`src/rtl/mul_issue_queue.sv`:
```
// Multiply reservation station: age-ordered collapsing queue with CDB operand capture
// that issues the oldest ready op over a valid/ready handshake.
package mul_issue_queue_pkg;
  typedef struct packed {
    logic mul_signed;
    logic mul_higher;
  } mul_decode_t;
endpackage

module mul_issue_queue
  import mul_issue_queue_pkg::*;
#(
  parameter int unsigned RS_ID_WIDTH = 5,
  parameter int unsigned DEPTH       = 4
) (
  input  logic                         clk,
  input  logic                         rst,
  input  logic                         disp_valid,
  output logic                         disp_ready,
  input  logic [RS_ID_WIDTH-1:0]       disp_rs_id,
  input  logic [4:0]                   disp_result_reg_addr,
  input  mul_decode_t                  disp_control,
  input  logic                         disp_op1_present,
  input  logic [31:0]                  disp_op1_value,
  input  logic [RS_ID_WIDTH-1:0]       disp_op1_tag,
  input  logic                         disp_op2_present,
  input  logic [31:0]                  disp_op2_value,
  input  logic [RS_ID_WIDTH-1:0]       disp_op2_tag,
  input  logic                         cdb_valid,
  input  logic [RS_ID_WIDTH-1:0]       cdb_rs_id,
  input  logic [31:0]                  cdb_result,
  input  logic                         flush,
  output logic                         issue_valid,
  input  logic                         issue_ready,
  output logic [RS_ID_WIDTH-1:0]       issue_rs_id,
  output logic [4:0]                   issue_result_reg_addr,
  output mul_decode_t                  issue_control,
  output logic [31:0]                  issue_op1,
  output logic [31:0]                  issue_op2,
  output logic [$clog2(DEPTH+1)-1:0]   occupancy
);
  localparam int unsigned CntW = $clog2(DEPTH + 1);
  localparam int unsigned IdxW = $clog2(DEPTH);

  typedef struct packed {
    logic [RS_ID_WIDTH-1:0] rs_id;
    logic [4:0]             rd;
    mul_decode_t            ctrl;
    logic                   op1_p;
    logic [31:0]            op1_v;
    logic [RS_ID_WIDTH-1:0] op1_tag;
    logic                   op2_p;
    logic [31:0]            op2_v;
    logic [RS_ID_WIDTH-1:0] op2_tag;
  } entry_t;

  entry_t          ent_q [DEPTH];
  entry_t          ent_d [DEPTH];
  entry_t          ent_s [DEPTH];
  entry_t          disp_ent;
  logic [CntW-1:0] count_q, count_d, wr_idx;
  logic            ready_q;
  logic            hold_q, hold_d;
  logic [IdxW-1:0] hold_idx_q, hold_idx_d;
  logic            sel_found;
  logic [IdxW-1:0] sel_idx;
  logic            disp_hs, issue_hs;

  assign disp_ready = ready_q && (count_q < CntW'(DEPTH));
  assign occupancy  = count_q;

  // Once presented and stalled, the same entry is held so issue fields stay stable.
  always_comb begin
    sel_found = 1'b0;
    sel_idx   = '0;
    if (hold_q) begin
      sel_found = 1'b1;
      sel_idx   = hold_idx_q;
    end else begin
      for (int i = DEPTH - 1; i >= 0; i--) begin
        if ((CntW'(i) < count_q) && ent_q[i].op1_p && ent_q[i].op2_p) begin
          sel_found = 1'b1;
          sel_idx   = IdxW'(i);
        end
      end
    end
  end

  always_comb begin
    issue_valid           = sel_found && !flush;
    issue_rs_id           = '0;
    issue_result_reg_addr = '0;
    issue_control         = '0;
    issue_op1             = '0;
    issue_op2             = '0;
    if (sel_found) begin
      issue_rs_id           = ent_q[sel_idx].rs_id;
      issue_result_reg_addr = ent_q[sel_idx].rd;
      issue_control         = ent_q[sel_idx].ctrl;
      issue_op1             = ent_q[sel_idx].op1_v;
      issue_op2             = ent_q[sel_idx].op2_v;
    end
  end

  assign disp_hs  = disp_valid && disp_ready;
  assign issue_hs = issue_valid && issue_ready;

  // CDB snoop applied to the current entries.
  always_comb begin
    for (int i = 0; i < DEPTH; i++) begin
      ent_s[i] = ent_q[i];
      if (cdb_valid && (CntW'(i) < count_q)) begin
        if (!ent_q[i].op1_p && (ent_q[i].op1_tag == cdb_rs_id)) begin
          ent_s[i].op1_p = 1'b1;
          ent_s[i].op1_v = cdb_result;
        end
        if (!ent_q[i].op2_p && (ent_q[i].op2_tag == cdb_rs_id)) begin
          ent_s[i].op2_p = 1'b1;
          ent_s[i].op2_v = cdb_result;
        end
      end
    end
  end

  always_comb begin
    disp_ent.rs_id   = disp_rs_id;
    disp_ent.rd      = disp_result_reg_addr;
    disp_ent.ctrl    = disp_control;
    disp_ent.op1_tag = disp_op1_tag;
    disp_ent.op2_tag = disp_op2_tag;
    disp_ent.op1_p   = disp_op1_present || (cdb_valid && (disp_op1_tag == cdb_rs_id));
    disp_ent.op2_p   = disp_op2_present || (cdb_valid && (disp_op2_tag == cdb_rs_id));
    disp_ent.op1_v   = disp_op1_present ? disp_op1_value : cdb_result;
    disp_ent.op2_v   = disp_op2_present ? disp_op2_value : cdb_result;
  end

  always_comb begin
    wr_idx = count_q - CntW'(issue_hs);
    for (int i = 0; i < DEPTH; i++) begin
      ent_d[i] = ent_s[i];
    end
    if (issue_hs) begin
      for (int i = 0; i < DEPTH - 1; i++) begin
        if (IdxW'(i) >= sel_idx) begin
          ent_d[i] = ent_s[i+1];
        end
      end
    end
    if (disp_hs) begin
      for (int i = 0; i < DEPTH; i++) begin
        if (CntW'(i) == wr_idx) begin
          ent_d[i] = disp_ent;
        end
      end
    end
    count_d    = count_q + CntW'(disp_hs) - CntW'(issue_hs);
    hold_d     = issue_valid && !issue_ready;
    hold_idx_d = sel_idx;
    if (flush) begin
      count_d = '0;
      hold_d  = 1'b0;
    end
  end

  always_ff @(posedge clk or negedge rst) begin
    if (!rst) begin
      count_q    <= '0;
      ready_q    <= 1'b0;
      hold_q     <= 1'b0;
      hold_idx_q <= '0;
      for (int i = 0; i < DEPTH; i++) begin
        ent_q[i] <= '0;
      end
    end else begin
      count_q    <= count_d;
      ready_q    <= 1'b1;
      hold_q     <= hold_d;
      hold_idx_q <= hold_idx_d;
      for (int i = 0; i < DEPTH; i++) begin
        ent_q[i] <= ent_d[i];
      end
    end
  end
endmodule

```
`config.mk`:
```
export PLATFORM = ihp-sg13g2
export DESIGN_NAME = mul_issue_queue
export DESIGN_NICKNAME = d
export VERILOG_FILES = /design/src/rtl/mul_issue_queue.sv
export SDC_FILE = /design/constraint.sdc
export NUM_CORES = 1
export LEC_CHECK = 0
export BUFFER_PORTS_ARGS = -buffer_cell sg13g2_buf_2
export CAP_MARGIN = 20
export CELL_PAD_IN_SITES_DETAIL_PLACEMENT = 2
export CELL_PAD_IN_SITES_GLOBAL_PLACEMENT = 2
export CORE_AREA = 22 22 436 439
export DETAILED_ROUTE_END_ITERATION = 8
export DIE_AREA = 0 0 458 461
export PLACE_DENSITY_LB_ADDON = 0.1
export SLEW_MARGIN = 20
export SYNTH_ARGS = -nofsm -noshare
export SYNTH_HDL_FRONTEND = slang
export SYNTH_SLANG_ARGS = --single-unit
```
`constraint.sdc`:
```
create_clock -name clk -period 3.54 [get_ports clk]
set_input_delay 0.708 -clock clk [delete_from_list [all_inputs] [get_ports clk]]
set_output_delay 0.708 -clock clk [all_outputs]
set_load 0.01 [all_outputs]
```
==> impl_metrics.py <==
metrics = {
    "grt": {
        "groute.layer.metal3.usage": 0.138,
        "grt_max_degree": 9,
        "global_route.overflow_total": 0,
        "metal2_track_demand_over_resource_in_global_routing": 0.196,
        "global_route.usage.total": 0.0824,
        "grt_first_pass_wirelength_mm": 193,
        "global_route.usage.metal4": 0.000606,
        "top_usage_layer": "Metal2",
        "number_of_global_route_vias_before_repair": 20400,
        "antenna_violations_before_repair": 1,
    },
    "logic_synthesis": {
        "synth_fp_nets": 2355,
        "synth_cell_types": 36,
        "most_used_flip_flop_cell_after_synthesis": "dfrbpq_1",
        "synthesis.area_per_instance_um2": 19.1,
        "netlist_top_cells_area": "dfrbpq_1 (41%), mux2_1 (25%), mux4_1 (6.8%)",
        "top_area_cell_type_share_of_the_netlist_area": 0.414,
        "yosysWarningCount": 1,
        "yosysSeqAreaShare": 0.414,
        "netlist_area_um2": 42500,
        "synth_seq_cells": 359,
        "synth_top_cells_by_count": "mux2_1 (586), dfrbpq_1 (359), inv_1 (204)",
        "yosysMostFrequentCell": "mux2_1",
        "post_synth_inst_count": 2224,
        "yosys_top_cell_by_area": "dfrbpq_1",
    },
    "drt": {
        "drt_iter0_drc": 672,
        "postRouteWirelength_mm": 137,
        "detailroute.via_count": 18000,
        "ant_nets": 0,
        "wire_per_inst_um": 54.0,
        "detailedRoute.firstPassIterationCount": 4,
        "drc": 0,
        "viasPerCell": 7.11,
    },
    "cts": {
        "cts_resized": 0,
        "clock-root-buffer": "buf_16",
        "clock_path_buffers": 3,
        "tritoncts.num_buffers": 54,
        "cts_num_sinks": 359,
        "cts_hold_buffers": 0,
        "postCtsSetupBuffers": 0,
        "h-tree-depth": 3,
        "clk-insertion-delay-late_ns": 0.29,
        "clock_tree_from_tritoncts": "built",
        "clk_pin_slew_worst_paths_ns": 0.03,
    },
    "timing": {
        "finalCriticalPeriod_ns": 3.20,
        "drv_slew": 0,
        "slew_headroom": 0.666,
        "timing.final.setup_violations": 0,
        "finalCritPeriodShare": 0.904,
        "fin_worst_skew_ns": 0.00977,
        "max_freq_mhz": 313,
        "grt_setup_unrepaired": "no",
        "worst_hold_slack_ns": 0.334,
        "setup_slack_after_layout_ns": 0.340,
        "finalSetupTns_ns": 0,
        "hold_viol_final": 0,
        "worst_slew_pin_slew_ns": 0.838,
        "fanout_violations": 0,
    },
    "worst_hold_path": {
        "worst_hold_path_type": "register to register",
    },
    "power": {
        "power.total_mw": 16.2,
        "power-per-cell-area_nw_per_um2": 349,
        "leakagePower_nw": 8060,
        "vdd_drop_max_v": 0.00390,
    },
    "placed_design": {
        "routabilityCongestion": 0.498,
        "io_buffers": 211,
        "post-dp-hpwl_mm": 107,
        "placedInstanceArea_um2": 43900,
        "pre_cts_ws_ns": 0.319,
    },
    "die": {
        "die_y_um": 461,
        "floorplan.initialDensity": 0.247,
        "die_span_x_um": 458,
        "io_pins": 212,
        "floorplan.die_area_um2": 211000,
        "num_rows": 110,
        "core_area_um2": 172000,
        "tap_count": 0,
    },
    "worst_setup_path": {
        "crit_path_cell_trace": "buf_1, or2_2, a22oi_1, a21oi_1, inv_2, buf_1, mux4_1, nor2b_1, buf_2",
        "stage_delay_of_the_slowest_cell_on_the_critical_path_ns": 0.42,
        "cpMostUsedCell": "buf_1",
        "timing.critical_path.slowest_stage_cell": "buf_1",
        "critical_path.max_fanout": 8,
        "timing.critical_path.from_type": "register",
        "crit_type": "register to primary output",
        "worst_ep_arrival_time_ns": 2.49,
        "cp_data_required_time_ns": 2.83,
        "total_buffers_and_inverters_traversed_by_the_critical_path": 4,
        "crit_family": "buffers and inverters",
        "end_kind": "primary output",
    },
    "finish": {
        "drive_above_1_share": 0.132,
        "antenna_diode_count": 0,
        "area_growth_syn_to_layout_pct": 9.44,
        "fin_nets": 2657,
        "finalInstanceArea_um2": 46500,
    },
    "outcome": {
        "result_of_the_run": "finished clean",
    },
    "flow_run": {
        "drv.max_cap_violation_count": 0,
    },
}
==> where the power goes <==
group          internal [mW]  total, mW  switching, mW
combinational           2.37       4.15           1.77
sequential              7.56       8.33          0.766
clock                   2.34       3.73           1.38
==> logic make-up (layout without fill, tap and decap cells) <==
family | Yosys count | count (layout) | synth area share
AO/OA/AOI/OAI | 282 | 282 | 0.0747
XOR/XNOR | 51 | 51 | 0.0174
buffers and inverters | 509 | 813 | 0.101
flip-flops | 359 | 359 | 0.414
multiplexers | 662 | 662 | 0.318
other | 1 | 1 | 0.000171
AND/OR/NAND/NOR | 360 | 360 | 0.0741
==> routing by layer <==
metal,vias to the layer above,wire length [µm]
Metal5,-,0
Metal4,0,1400
Metal3,150,63300
Metal2,9037,71900
Metal1,8784,-
==> worst paths after layout <==
check                             start            end  slack [ns]  cells past startpoint
max in group asynchronous           rst     ent_q[243]        1.85                      5
max reg2reg                occupancy[2]     ent_q[141]        0.98                     10
max                        occupancy[2]  issue_op1[23]        0.34                      9
min reg2reg                   ent_q[82]      ent_q[82]        0.33                      1
min                           ent_q[82]      ent_q[82]        0.33                      1
min in group asynchronous           rst     ent_q[108]        0.82                      2
==> flip-flops by register name, indices dropped and copies added, names as in the netlist <==
signal and flops:
ent_q 352, occupancy 3, hold_idx_q 2, hold_q 1, ready_q 1
==> through the flow <==
| stage | util | std cells |
|---|---|---|
| after global placement | 0.255 | 2470 |
| final | 0.270 | 2528 |
| after CTS | 0.270 | 2528 |
| after floorplan | - | 2224 |
| after global routing | 0.270 | 2528 |
| after detailed placement | 0.255 | 2470 |
==> cell usage in the layout (no fill, tap or decap), types with 2 or more instances in the layout <==
master and count:
nand2_1 70, a221oi_1 98, and3_1 2, or4_1 3
mux4_1 76, inv_1 205, buf_1 278, nor3_1 72
nor2b_1 81, nand2b_1 6, nand3_1 46, a21o_1 4
a22oi_1 35, nor2_1 42, buf_16 57, xor2_1 27
a21oi_1 7, o21ai_1 137, and4_1 4, buf_2 254
dfrbpq_1 359, nand4_1 4, buf_8 3, and2_1 13
buf_4 15, xnor2_1 24, mux2_1 586, or2_1 4
nor4_1 9
==> final cells by class <==
class / count / area, µm²
Timing Repair Buffer: 550 / 4610
Sequential cell: 359 / 17600
Multi-Input combinational cell: 1355 / 20600
Tie cell: 1 / 7.26
Inverter: 205 / 1120
Clock buffer: 57 / 2590
Fill cell: 11900 / 126000
Clock inverter: 1 / 5.44
No activity file was read; power rests on OpenSTA's default activity.
